$ cat src/rtl/rgbw_pwm_bank.sv
// rgbw_pwm_bank
// CHANNELS x WIDTH PWM generator for the RGBW lamp controller. Each channel
// has a duty shadow register. A global brightness register scales every duty
// on one shared shift-add multiplier, and the scaled duties go live together
// at the PWM period wrap.
//
// Optional feature: define PWM_PHASE_STAGGER_EN to give channel i a compare
// phase offset of i*(2^WIDTH/CHANNELS). This spreads the rising edges across
// the period. With the macro undefined, every channel rises at cnt=0.
//
// CHANNELS*(WIDTH+1) must be less than PRESC*2^WIDTH, so that scaling always
// finishes inside one period. If a wrap arrives while scaling is still running,
// that wrap is ignored: nothing is committed and no snapshot is taken.
module rgbw_pwm_bank #(
  parameter int CHANNELS = 4,
  parameter int WIDTH    = 8,
  parameter int PRESC    = 2,
  parameter int ADDR_W   = 3
) (
  input  logic                clk,
  input  logic                rst_n,
  input  logic                en,
  input  logic                wr_en,
  input  logic [ADDR_W-1:0]   wr_addr,
  input  logic [WIDTH-1:0]    wr_data,
  output logic [CHANNELS-1:0] pwm_out,
  output logic                period_tick,
  output logic                busy
);

  localparam int PW     = (PRESC > 1) ? $clog2(PRESC) : 1;
  localparam int CW     = (CHANNELS > 1) ? $clog2(CHANNELS) : 1;
  localparam int SW     = $clog2(WIDTH + 1);
  localparam int PROD_W = 2 * WIDTH + 1;
`ifdef PWM_PHASE_STAGGER_EN
  localparam int PHASE_STEP = (2 ** WIDTH) / CHANNELS;
`endif

  typedef enum logic [1:0] {
    ST_IDLE = 2'd0,
    ST_MUL  = 2'd1,
    ST_DONE = 2'd2
  } state_t;

  // Timebase
  logic [PW-1:0]       presc_r;
  logic [WIDTH-1:0]    cnt_r;
  logic                tick_s;
  logic                wrap_s;

  // Register file and duty pipeline
  logic [WIDTH-1:0]    shadow_r      [CHANNELS];
  logic [WIDTH-1:0]    shadow_next_s [CHANNELS];
  logic [WIDTH-1:0]    bright_r;
  logic [WIDTH-1:0]    bright_next_s;
  logic [WIDTH-1:0]    snap_r        [CHANNELS];
  logic [WIDTH-1:0]    snap_bright_r;
  logic [WIDTH-1:0]    staged_r      [CHANNELS];
  logic [WIDTH-1:0]    active_r      [CHANNELS];

  // Scaler sequencer and datapath
  state_t              state_r;
  state_t              next_state_s;
  logic [CW-1:0]       ch_r;
  logic [SW-1:0]       step_r;
  logic [PROD_W-1:0]   acc_r;
  logic [PROD_W-1:0]   mcand_r;
  logic [WIDTH-1:0]    mplier_r;
  logic [PROD_W-1:0]   acc_sum_s;
  logic                last_step_s;
  logic                last_ch_s;
  logic                snap_take_s;
  logic                commit_s;
  logic                busy_next_s;

  // Compare and outputs
  logic [WIDTH-1:0]    phase_s [CHANNELS];
  logic [CHANNELS-1:0] pwm_next_s;
  logic [CHANNELS-1:0] pwm_r;
  logic                period_tick_r;
  logic                busy_r;

  assign tick_s      = en && (presc_r == PW'(PRESC - 1));
  assign wrap_s      = tick_s && (cnt_r == {WIDTH{1'b1}});
  assign last_step_s = (step_r == SW'(WIDTH));
  assign last_ch_s   = (ch_r == CW'(CHANNELS - 1));
  assign acc_sum_s   = mplier_r[0] ? (acc_r + mcand_r) : acc_r;

  assign pwm_out     = pwm_r;
  assign period_tick = period_tick_r;
  assign busy        = busy_r;

  // Prescaler: divide clk down to PWM ticks while enabled
  always_ff @(posedge clk or negedge rst_n) begin
    if (!rst_n) begin
      presc_r <= '0;
    end else if (tick_s) begin
      presc_r <= '0;
    end else if (en) begin
      presc_r <= presc_r + PW'(1);
    end else begin
      presc_r <= presc_r;
    end
  end

  // PWM counter: advance once per tick; the all-ones tick is the period wrap
  always_ff @(posedge clk or negedge rst_n) begin
    if (!rst_n) begin
      cnt_r <= '0;
    end else if (tick_s) begin
      cnt_r <= cnt_r + WIDTH'(1);
    end else begin
      cnt_r <= cnt_r;
    end
  end

  // Write decode: the next shadow and brightness values, including this cycle's write
  always_comb begin
    shadow_next_s = shadow_r;
    bright_next_s = bright_r;
    if (wr_en) begin
      for (int i = 0; i < CHANNELS; i++) begin
        if (wr_addr == ADDR_W'(i)) begin
          shadow_next_s[i] = wr_data;
        end else begin
          shadow_next_s[i] = shadow_r[i];
        end
      end
      if (wr_addr == ADDR_W'(CHANNELS)) begin
        bright_next_s = wr_data;
      end else begin
        bright_next_s = bright_r;
      end
    end else begin
      shadow_next_s = shadow_r;
      bright_next_s = bright_r;
    end
  end

  // Shadow and brightness registers: immediate host writes
  always_ff @(posedge clk or negedge rst_n) begin
    if (!rst_n) begin
      for (int i = 0; i < CHANNELS; i++) begin
        shadow_r[i] <= '0;
      end
      bright_r <= {WIDTH{1'b1}};
    end else begin
      shadow_r <= shadow_next_s;
      bright_r <= bright_next_s;
    end
  end

  // Snapshot: freeze the scaler inputs at a wrap; a write in the same cycle is included
  always_ff @(posedge clk or negedge rst_n) begin
    if (!rst_n) begin
      for (int i = 0; i < CHANNELS; i++) begin
        snap_r[i] <= '0;
      end
      snap_bright_r <= {WIDTH{1'b1}};
    end else if (snap_take_s) begin
      snap_r        <= shadow_next_s;
      snap_bright_r <= bright_next_s;
    end else begin
      snap_r        <= snap_r;
      snap_bright_r <= snap_bright_r;
    end
  end

  // FSM state register
  always_ff @(posedge clk or negedge rst_n) begin
    if (!rst_n) begin
      state_r <= ST_IDLE;
    end else begin
      state_r <= next_state_s;
    end
  end

  // FSM next state: a wrap starts scaling; the last bit of the last channel finishes it
  always_comb begin
    next_state_s = state_r;
    case (state_r)
      ST_IDLE: next_state_s = wrap_s ? ST_MUL : ST_IDLE;
      ST_MUL:  next_state_s = (last_step_s && last_ch_s) ? ST_DONE : ST_MUL;
      ST_DONE: next_state_s = wrap_s ? ST_MUL : ST_DONE;
      default: next_state_s = ST_IDLE;
    endcase
  end

  // FSM outputs: snapshot, commit and busy controls; a wrap during MUL does nothing
  always_comb begin
    snap_take_s = 1'b0;
    commit_s    = 1'b0;
    busy_next_s = 1'b0;
    case (state_r)
      ST_IDLE: begin
        snap_take_s = wrap_s;
        busy_next_s = wrap_s;
      end
      ST_MUL: begin
        busy_next_s = !(last_step_s && last_ch_s);
      end
      ST_DONE: begin
        snap_take_s = wrap_s;
        commit_s    = wrap_s;
        busy_next_s = wrap_s;
      end
      default: begin
        snap_take_s = 1'b0;
        commit_s    = 1'b0;
        busy_next_s = 1'b0;
      end
    endcase
  end

  // Scaler sequencer: step 0 loads the operands, steps 1..WIDTH each consume one multiplier bit
  always_ff @(posedge clk or negedge rst_n) begin
    if (!rst_n) begin
      step_r <= '0;
      ch_r   <= '0;
    end else if (snap_take_s) begin
      step_r <= '0;
      ch_r   <= '0;
    end else if (state_r == ST_MUL) begin
      if (last_step_s) begin
        step_r <= '0;
        ch_r   <= last_ch_s ? CW'(0) : (ch_r + CW'(1));
      end else begin
        step_r <= step_r + SW'(1);
        ch_r   <= ch_r;
      end
    end else begin
      step_r <= step_r;
      ch_r   <= ch_r;
    end
  end

  // Shift-add datapath: duty * (brightness + 1), LSB of the duty first
  always_ff @(posedge clk or negedge rst_n) begin
    if (!rst_n) begin
      acc_r    <= '0;
      mcand_r  <= '0;
      mplier_r <= '0;
    end else if (state_r == ST_MUL) begin
      if (step_r == SW'(0)) begin
        acc_r    <= '0;
        mcand_r  <= PROD_W'(snap_bright_r) + PROD_W'(1);
        mplier_r <= snap_r[ch_r];
      end else begin
        acc_r    <= acc_sum_s;
        mcand_r  <= mcand_r << 1;
        mplier_r <= mplier_r >> 1;
      end
    end else begin
      acc_r    <= acc_r;
      mcand_r  <= mcand_r;
      mplier_r <= mplier_r;
    end
  end

  // Staged duties: keep the top half of each finished product
  always_ff @(posedge clk or negedge rst_n) begin
    if (!rst_n) begin
      for (int i = 0; i < CHANNELS; i++) begin
        staged_r[i] <= '0;
      end
    end else if ((state_r == ST_MUL) && last_step_s) begin
      staged_r[ch_r] <= acc_sum_s[WIDTH +: WIDTH];
    end else begin
      staged_r <= staged_r;
    end
  end

  // Active duties: all channels switch together at a committing wrap
  always_ff @(posedge clk or negedge rst_n) begin
    if (!rst_n) begin
      for (int i = 0; i < CHANNELS; i++) begin
        active_r[i] <= '0;
      end
    end else if (commit_s) begin
      active_r <= staged_r;
    end else begin
      active_r <= active_r;
    end
  end

  // Per-channel compare phase and next PWM level
  always_comb begin
    phase_s    = '{default: '0};
    pwm_next_s = '0;
    for (int i = 0; i < CHANNELS; i++) begin
`ifdef PWM_PHASE_STAGGER_EN
      phase_s[i] = cnt_r + WIDTH'(i * PHASE_STEP);
`else
      phase_s[i] = cnt_r;
`endif
      pwm_next_s[i] = (phase_s[i] < active_r[i]);
    end
  end

  // Registered outputs: pwm_out holds while disabled; period_tick and busy mirror their events
  always_ff @(posedge clk or negedge rst_n) begin
    if (!rst_n) begin
      pwm_r         <= '0;
      period_tick_r <= 1'b0;
      busy_r        <= 1'b0;
    end else begin
      if (en) begin
        pwm_r <= pwm_next_s;
      end else begin
        pwm_r <= pwm_r;
      end
      period_tick_r <= wrap_s;
      busy_r        <= busy_next_s;
    end
  end

endmodule

$ cat config.mk
export PLATFORM = ihp-sg13g2
export DESIGN_NAME = rgbw_pwm_bank
export DESIGN_NICKNAME = d
export VERILOG_FILES = /design/src/rtl/rgbw_pwm_bank.sv
export SDC_FILE = /design/constraint.sdc
export NUM_CORES = 1
export LEC_CHECK = 0
export ABC_AREA = 1
export BUFFER_PORTS_ARGS = -buffer_cell sg13g2_buf_1
export CORE_ASPECT_RATIO = 2
export CORE_MARGIN = 20
export CORE_UTILIZATION = 53
export CTS_BUF_LIST = sg13g2_buf_4 sg13g2_buf_8
export CTS_CLUSTER_DIAMETER = 30
export CTS_CLUSTER_SIZE = 5
export DETAILED_ROUTE_END_ITERATION = 12
export GPL_ROUTABILITY_DRIVEN = 1
export HOLD_SLACK_MARGIN = 0.02
export PLACE_DENSITY = 0.83
export SYNTH_ARGS = -nofsm -noshare
export SYNTH_HDL_FRONTEND = slang
export SYNTH_SLANG_ARGS = --single-unit
$ cat constraint.sdc
create_clock -name clk -period 3.6 [get_ports clk]
set_clock_uncertainty 0.1 [all_clocks]
set_input_delay 0.72 -clock clk [delete_from_list [all_inputs] [get_ports clk]]
set_output_delay 0.72 -clock clk [all_outputs]
set_load 0.02 [all_outputs]
Word level (Yosys, flattened, before mapping)
Cells that the tools add are included.
{"block": "classes", "reduce_logical": 16, "bitwise": 1, "magnitude_cmp": 6, "n_shift": 0, "mux": 33, "n_addsub": 6, "multipliers": 0, "n_eq_ne": 9, "div": 0}
{"operator": "$mux W8", "count": 10}
{"operator": "$mux W17", "count": 3}
{"operator": "$bwmux W32", "count": 1}
{"operator": "$lt A8 B8 Y1", "count": 4}
{"operator": "$mux W32", "count": 1}
{"operator": "$add A17 B17 Y17", "count": 1}
{"operator": "$bmux W8 S2", "count": 1}
{"operator": "$demux W8 S2", "count": 1}
{"operator": "$mux W2", "count": 6}
{"operator": "$mux W4", "count": 3}
{"operator": "$add A8 B1 Y9 const B", "count": 1}
{"operator": "$add A8 B1 Y8 const B", "count": 1}
{"operator": "$eq A8 B8 Y1 const B", "count": 1}
{"operator": "$reduce_bool A2 Y1", "count": 4}
{"operator": "$eq A3 B2 Y1 const B", "count": 2}
{"operator": "$pmux W2 S3", "count": 1}
{"operator": "$logic_and A1 B1 Y1", "count": 5}
{"operator": "$mux W1", "count": 5}
{"operator": "$add A4 B1 Y4 const B", "count": 1}
{"operator": "$eq A2 B2 Y1 const B", "count": 2}
{"operator": "$eq A4 B4 Y1 const B", "count": 1}
{"operator": "$logic_not A4 Y1", "count": 1}
{"operator": "$reduce_and A2 Y1", "count": 2}
{"operator": "$eq A3 B1 Y1 const B", "count": 1}
{"operator": "other kinds (12)", "count": 12}
{"block": "word_totals", "latchBits": 0, "elab_cells": 101, "mem_count": 0, "ramBits": 0, "regBits": 209, "output_inout_bits": 6, "rom_bits": 0}

Longest topological paths before layout
Gate-level depths: netlist of the first run.
{"block": "depth", "word_depth": 6, "depth_mapped": 22}

Least setup slack after synthesis of the first run
No wires, ideal clock.
{"block": "synth_path", "path_type": "input-to-reg", "from": "in en", "to": "reg snap_r[22] (netlist bit)", "setup_slack_ns": 1.329, "arrival_time_ns": 2.054, "t_required_ns": 3.382, "setup_ns": 0.118, "stages": 12, "path_cell_list": "nand2_1 > nor2_1 > nand2_1 > nor2_1 > nand2_1 > nor2_1 > nand2_1 > nor3_2 > nand2_1 > buf_2 > buf_1 > mux2_1"}
{"block": "synth_via", "elab_chain_len": 3}
{"item": "from (decl)", "line_no": "22", "source": "input logic en,"}
{"item": "$logic_and A1 B1 Y1", "line_no": "83", "source": "assign tick_s = en && (presc_r == PW'(PRESC - 1));"}
{"item": "$logic_and A1 B1 Y1", "line_no": "84", "source": "assign wrap_s = tick_s && (cnt_r == {WIDTH{1'b1}});"}
{"item": "named net wrap_s", "line_no": "49", "source": "logic wrap_s;"}
{"item": "$mux W1", "line_no": "194", "source": "case (state_r)"}
{"item": "to (signal assigned)", "line_no": "161", "source": "snap_r <= shadow_next_s;"}
{"item": "to (signal assigned)", "line_no": "164", "source": "snap_r <= snap_r;"}
{"item": "to (decl)", "line_no": "56", "source": "logic [WIDTH-1:0] snap_r [CHANNELS];"}
The timed path passes the listed nets, and every way through them passes these cells.
A chain may end at the register's enable or synchronous reset.

Final worst setup path of the first run
{"block": "layout_path", "from": "in en", "to": "reg active_r[25] (netlist bit)"}
{"block": "layout_via", "elab_chain_len": 3}
{"item": "$logic_and A1 B1 Y1", "line_no": "83"}
{"item": "$logic_and A1 B1 Y1", "line_no": "84"}
{"item": "named net wrap_s", "line_no": "49"}
{"item": "$mux W1", "line_no": "194"}
{"item": "to (signal assigned)", "line_no": "280", "source": "active_r <= staged_r;"}
{"item": "to (signal assigned)", "line_no": "282", "source": "active_r <= active_r;"}
{"item": "to (decl)", "line_no": "59", "source": "logic [WIDTH-1:0] active_r [CHANNELS];"}
The timed path passes the listed nets, and every way through them passes these cells.

==> results.toml, run 1 <==
[die]
start_util_pct = 54.47
taps = 0
die_width_um = 166.0
ios = 21
dieArea_um2 = 48480
fp-row-count = 65
core_area_um2 = 30900
fp.dieH_um = 292.0

[detailed_routing]
drc = 0
dr.pass1.iters = 4
drtIter0Drc = 350
ant_nets = 0
wl_per_cell_um = 24.79
wl_um = 27410
vias = 6962
routed_via_density = 6.295

[job]
maxCapViolations = 0

[timing]
timing.fmax_mhz = 371.3
tns_ns = 0
fin_crit_ns = 2.693
hold_viol_final = 0
drv_slew = 0
timing.final.crit_share_pct = 74.82
final-setup-viol-count = 0
drv_fanout = 0
rsz0062_at_grt = "false"
tightest_slew_ns = 0.4108
slew_headroom_pct = 83.61

[cells_and_area]
area_growth_pct = 10.94
final-seq-area_um2 = 10090
final_util_pct = 60.43
layout-drive-gt1-share_pct = 7.233
nets = 1110
fill_cells = 1536
multi_input_area_um2 = 5792
final_common_cell = "dfrbpq_1"
diodes = 0
layout_common_cells = "dfrbpq_1, nand2_1, inv_1"

[grt]
grt_pass1_wl_um = 43520
grt_max_degree = 9
antenna_found_initial = 0
grt_usage_pct = 7.599
grt_pass1_vias = 6572
overflow = 0

[clock_network]
cts_resized = 0
cts_root_buffer = "buf_8"
htreeDepth = 3
cts-buffers-inserted = 53
cts_setup_buffers = 0
max-clock-path-buffers = 3
cts_tree = "done"
cts_sinks = 206
holdBufCountCts = 0
insertion_delay_ns = 0.28
clk_pin_slew_ns = 0.03

[logic_synthesis]
yosys_warnings = 1
ys_types = 27
postSynthAreaPerCell_um2 = 17.16
synth_flop_cell = "dfrbpq_1"
syn_nets = 996
ys_seq_area_share_pct = 59.96
synth_area_um2 = 16830
ys_ff_latch = 206
synthCells = 981

[placed_design]
place.gp.congestion = 0.4885
portBuffers = 20
dp_hpwl_um = 21380

[outcome]
status = "completed"

[hold_path]
min_from = "presc_r$_DFFE_PN0P_"
whs_path_depth = 1
min_to = "presc_r$_DFFE_PN0P_"
hold_class = "flop to flop"

[worst_setup_path]
rrSetupSlack_ns = 1.20
start_kind = "input port"
end_kind = "flop"
worstPathArrival_ns = 2.74
rr_startpoint = "mcand_r[0]$_DFFE_PN0P_"
cp_data_required_time_ns = 3.65
r2r-end = "staged_r[6]$_DFFE_PN0P_"
rr_worst_depth = 21
cp_max_fo = 7
critPathKind = "input port to flop"

[pwr]
power_density_nw_per_um2 = 299.0
vdd_drop_max_uv = 4353
p_leak_uw = 0.8821
## cell families (layout without fill, tap and decap cells)
group | count (synthesis) | count (layout) | share of synthesized area, %
simple gates | 331 | 331 | 15.62
flops | 206 | 206 | 59.96
buf+inv | 158 | 283 | 5.638
compound gates | 231 | 231 | 13.19
xor+xnor | 16 | 16 | 1.380
mux | 39 | 39 | 4.204
## power by group
part           internal [uW]  switching (uW)  total, uW
clock network           1190             643       1830
logic                    128             260        388
registers               3280            81.8       3370
total                   4600             984       5580
## layer usage
| layer | vias up | track usage, % | routed length [um] |
|---|---|---|---|
| Metal5 | - | 0 | 0 |
| Metal4 | 0 | 0.4482 | 1452 |
| Metal3 | 206 | 8.330 | 8551 |
| Metal2 | 3092 | 23.66 | 17410 |
| Metal1 | 3664 | - | - |
## stage by stage
stage	setup slack [ns]	instances	total power, uW	area (um^2)	hold slack, ns
after floorplan	1.329	981	3614	16830	0.1557
after global placement	0.7661	1040	3748	17260	0.1734
after detailed placement	0.6666	1040	3771	17260	0.1734
after CTS	0.9210	1106	5589	18670	0.1852
after global routing	0.6389	1106	5736	18670	0.1979
final	0.9066	1106	5584	18670	0.1808
## worst max-delay path: stages
cell,delay (ns)
buf_1,0.09
nand2_1,0.10
nor2_1,0.11
nand2_1,0.10
nor2_1,0.11
nand2_1,0.10
nor2_1,0.10
nand2_1,0.13
nor3_2,0.15
nand2_1,0.24
inv_1,0.11
nand2_1,0.17
buf_4,0.13
buf_1,0.11
buf_1,0.14
nor2_1,0.08
a21oi_1,0.04
## how the worst max path moves through the flow
stage / startpoint / end / slack (ns) / cells past startpoint
after detailed placement: en / active_r[25]$_DFFE_PN0P_ / 0.67 / 17
after CTS: en / active_r[25]$_DFFE_PN0P_ / 0.92 / 17
after floorplan: en / snap_r[22]$_DFFE_PN0P_ / 1.33 / 12
after global routing: en / active_r[31]$_DFFE_PN0P_ / 0.64 / 16
final: en / active_r[25]$_DFFE_PN0P_ / 0.91 / 17
after global placement: en / active_r[25]$_DFFE_PN0P_ / 0.77 / 17
## flip-flops by register name (all words and copies together), names as in the netlist
signal	count
acc_r	16
active_r	32
bright_r	8
ch_r	2
cnt_r	8
mcand_r	16
mplier_r	8
period_tick	1
presc_r	1
pwm_out	4
shadow_r	32
snap_bright_r	8
snap_r	32
staged_r	32
state_r	2
step_r	4
## synthesized netlist by cell type, types with 4 or more instances
master	number	area, um^2
inv_1	116	631.4
and2_1	4	36.29
nand3_1	32	290.3
dfrbpq_1	206	10090
o21ai_1	103	934.4
nor2_1	85	616.9
nor3_1	6	54.43
nor2b_1	7	63.50
nand3b_1	8	101.6
mux2_1	39	707.6
xnor2_1	11	159.7
xor2_1	5	72.58
buf_1	38	275.8
nand2_1	166	1205
a21oi_1	69	626.0
nand2_2	12	130.6
nand2b_1	4	36.29
a22oi_1	53	575.0
## cell type report
type / instances / area share [%]
clock buffer: 58 / 7.326
clock inverter: 8 / 0.2623
inverter: 116 / 3.381
multi-input combinational: 617 / 31.01
sequential: 206 / 54.04
timing repair buffer: 101 / 3.974
No activity file was read; power rests on OpenSTA's default activity.
==> run 2, diff against run 1 <==
==> constraint.sdc (replaced) <==
create_clock -name clk -period 2.7 [get_ports clk]
set_clock_uncertainty 0.1 [all_clocks]
set_input_delay 0.54 -clock clk [delete_from_list [all_inputs] [get_ports clk]]
set_output_delay 0.54 -clock clk [all_outputs]
set_load 0.02 [all_outputs]
==> results.toml, run 2 (synthesis results as in run 1) <==
[outcome]
status = "completed"

[detailed_routing]
dr.pass1.iters = 5
wl_per_cell_um = 24.89
dr_wl_metal4_um = 1990
highest_layer = "Metal4"
dr_wl_metal3_um = 8710
wl_metal2_um = 16960
routed_via_density = 6.346
ant_nets = 0
drtIter0Drc = 353
wl_um = 27660
vias = 7050
drc = 0

[worst_setup_path]
critPathKind = "flop to flop"
cp_max_fo = 5
worstPathArrival_ns = 2.40
end_kind = "flop"
start_kind = "flop"
cp_data_required_time_ns = 2.75

[clock_network]
holdBufCountCts = 0
cts_resized = 0
cts_sinks = 206
insertion_delay_ns = 0.28
cts_tree = "done"
htreeDepth = 3
clk_pin_slew_ns = 0.03
cts_setup_buffers = 0
cts_root_buffer = "buf_8"
cts-buffers-inserted = 53
max-clock-path-buffers = 3

[job]
maxCapViolations = 0

[timing]
final-setup-viol-count = 0
rsz0062_at_grt = "false"
tightest_slew_ns = 0.4177
timing.fmax_mhz = 426.4
fin_crit_ns = 2.345
timing.final.crit_share_pct = 86.85
drv_fanout = 0
drv_slew = 0
hold_viol_final = 0
slew_headroom_pct = 83.34
tns_ns = 0

[hold_path]
hold_class = "flop to flop"

[grt]
antenna_found_initial = 0
grt_usage_pct = 7.785
grt_max_degree = 9
overflow = 0
grt_pass1_wl_um = 44440
grt_pass1_vias = 6699

[cells_and_area]
diodes = 0
layout_common_cells = "dfrbpq_1, nand2_1, inv_1"
fill_cells = 1535
final_util_pct = 60.83
final_common_cell = "dfrbpq_1"
area_growth_pct = 11.67
finalNonFillerCells = 1111
nets = 1117
layout-drive-gt1-share_pct = 8.011

[pwr]
swShare_pct = 17.69
p_seq_share_pct = 59.9
clkPwrFrac_pct = 33.2
vdd_drop_max_uv = 4582
p_int_uw = 6155
power_density_nw_per_um2 = 397.9
p_leak_uw = 0.8777
p_sw_uw = 1323
combPwrFrac_pct = 6.9

[placed_design]
portBuffers = 20
dp_hpwl_um = 21070
dp_cells = 1047
place.gp.congestion = 0.4884

[die]
taps = 0
fp-row-count = 65
start_util_pct = 54.47
dieArea_um2 = 48480
ios = 21
fp.dieH_um = 292.0
die_width_um = 166.0
core_area_um2 = 30900
run 2: changes by cell type in the layout (fill, tap and decap cells not counted):
cell and change:
buf_8 +3, buf_2 +2, buf_1 -1, inv_1 -3
buf_4 +4
run 2: layout make-up:
cell class                 instances  area, um^2  area share [%]
clock inverter                     5       32.66          0.1737
inverter                         116       631.4           3.359
multi-input combinational        617        5792           30.81
sequential                       206       10090           53.69
timing repair buffer             108       858.2           4.566
clock buffer                      59        1392           7.403
run 2: worst paths after layout:
check / startpoint / to / slack [ns] / cells past startpoint
min in group asynchronous: rst_n / shadow_r[9]$_DFF_PN0_ / 0.68 / 2
hold reg to reg: presc_r$_DFFE_PN0P_ / presc_r$_DFFE_PN0P_ / 0.18 / 1
setup / recovery: mcand_r[0]$_DFFE_PN0P_ / staged_r[14]$_DFFE_PN0P_ / 0.35 / 21
hold / removal: presc_r$_DFFE_PN0P_ / presc_r$_DFFE_PN0P_ / 0.18 / 1
setup reg to reg: mcand_r[0]$_DFFE_PN0P_ / staged_r[14]$_DFFE_PN0P_ / 0.35 / 21
max in group asynchronous: rst_n / pwm_out[2]$_DFFE_PN0P_ / 1.26 / 4
run 2: power groups by stage:
stage          Combinational [uW]  Clock (uW)  Sequential [uW]
5_1_grt                       576        2610             4500
3_5_place_dp                  509           0             4510
3_3_place_gp                  490           0             4500
2_1_floorplan                 356           0             4460
4_1_cts                       514        2500             4480
6_report                      514        2480             4480
run 2: critical path: stages (launching register included):
cell      delay, ns
dfrbpq_1       0.23
nand2_2        0.10
o21ai_1        0.16
nand2_2        0.08
nand2_2        0.05
nand2_2        0.07
nand3_1        0.06
nand3_1        0.15
nand2_1        0.08
nand2b_2       0.06
nand3_1        0.05
nand2_2        0.07
o21ai_1        0.15
nand3b_1       0.16
nand2b_2       0.06
nand3b_1       0.10
nand2_1        0.07
nand2_1        0.05
nand2_1        0.04
nand3_1        0.20
nand3_1        0.10
nand2_1        0.05
run 2: per-stage QoR:
stage | area, um^2 | hold slack [ns] | total power, uW | setup WS [ns]
6_report | 18800 | 0.1781 | 7479 | 0.3549
5_1_grt | 18800 | 0.1920 | 7687 | 0.01353
3_5_place_dp | 17370 | 0.1745 | 5022 | 0.1095
3_3_place_gp | 17370 | 0.1699 | 4994 | 0.1975
2_1_floorplan | 16830 | 0.1557 | 4819 | 0.6086
4_1_cts | 18800 | 0.1827 | 7491 | 0.3478
run 2: layer usage:
metal	GRT usage, %	vias to the layer above
Metal1	-	3688
Metal2	23.60	3128
Metal3	8.465	234
Metal4	1.186	0
Metal5	0	-
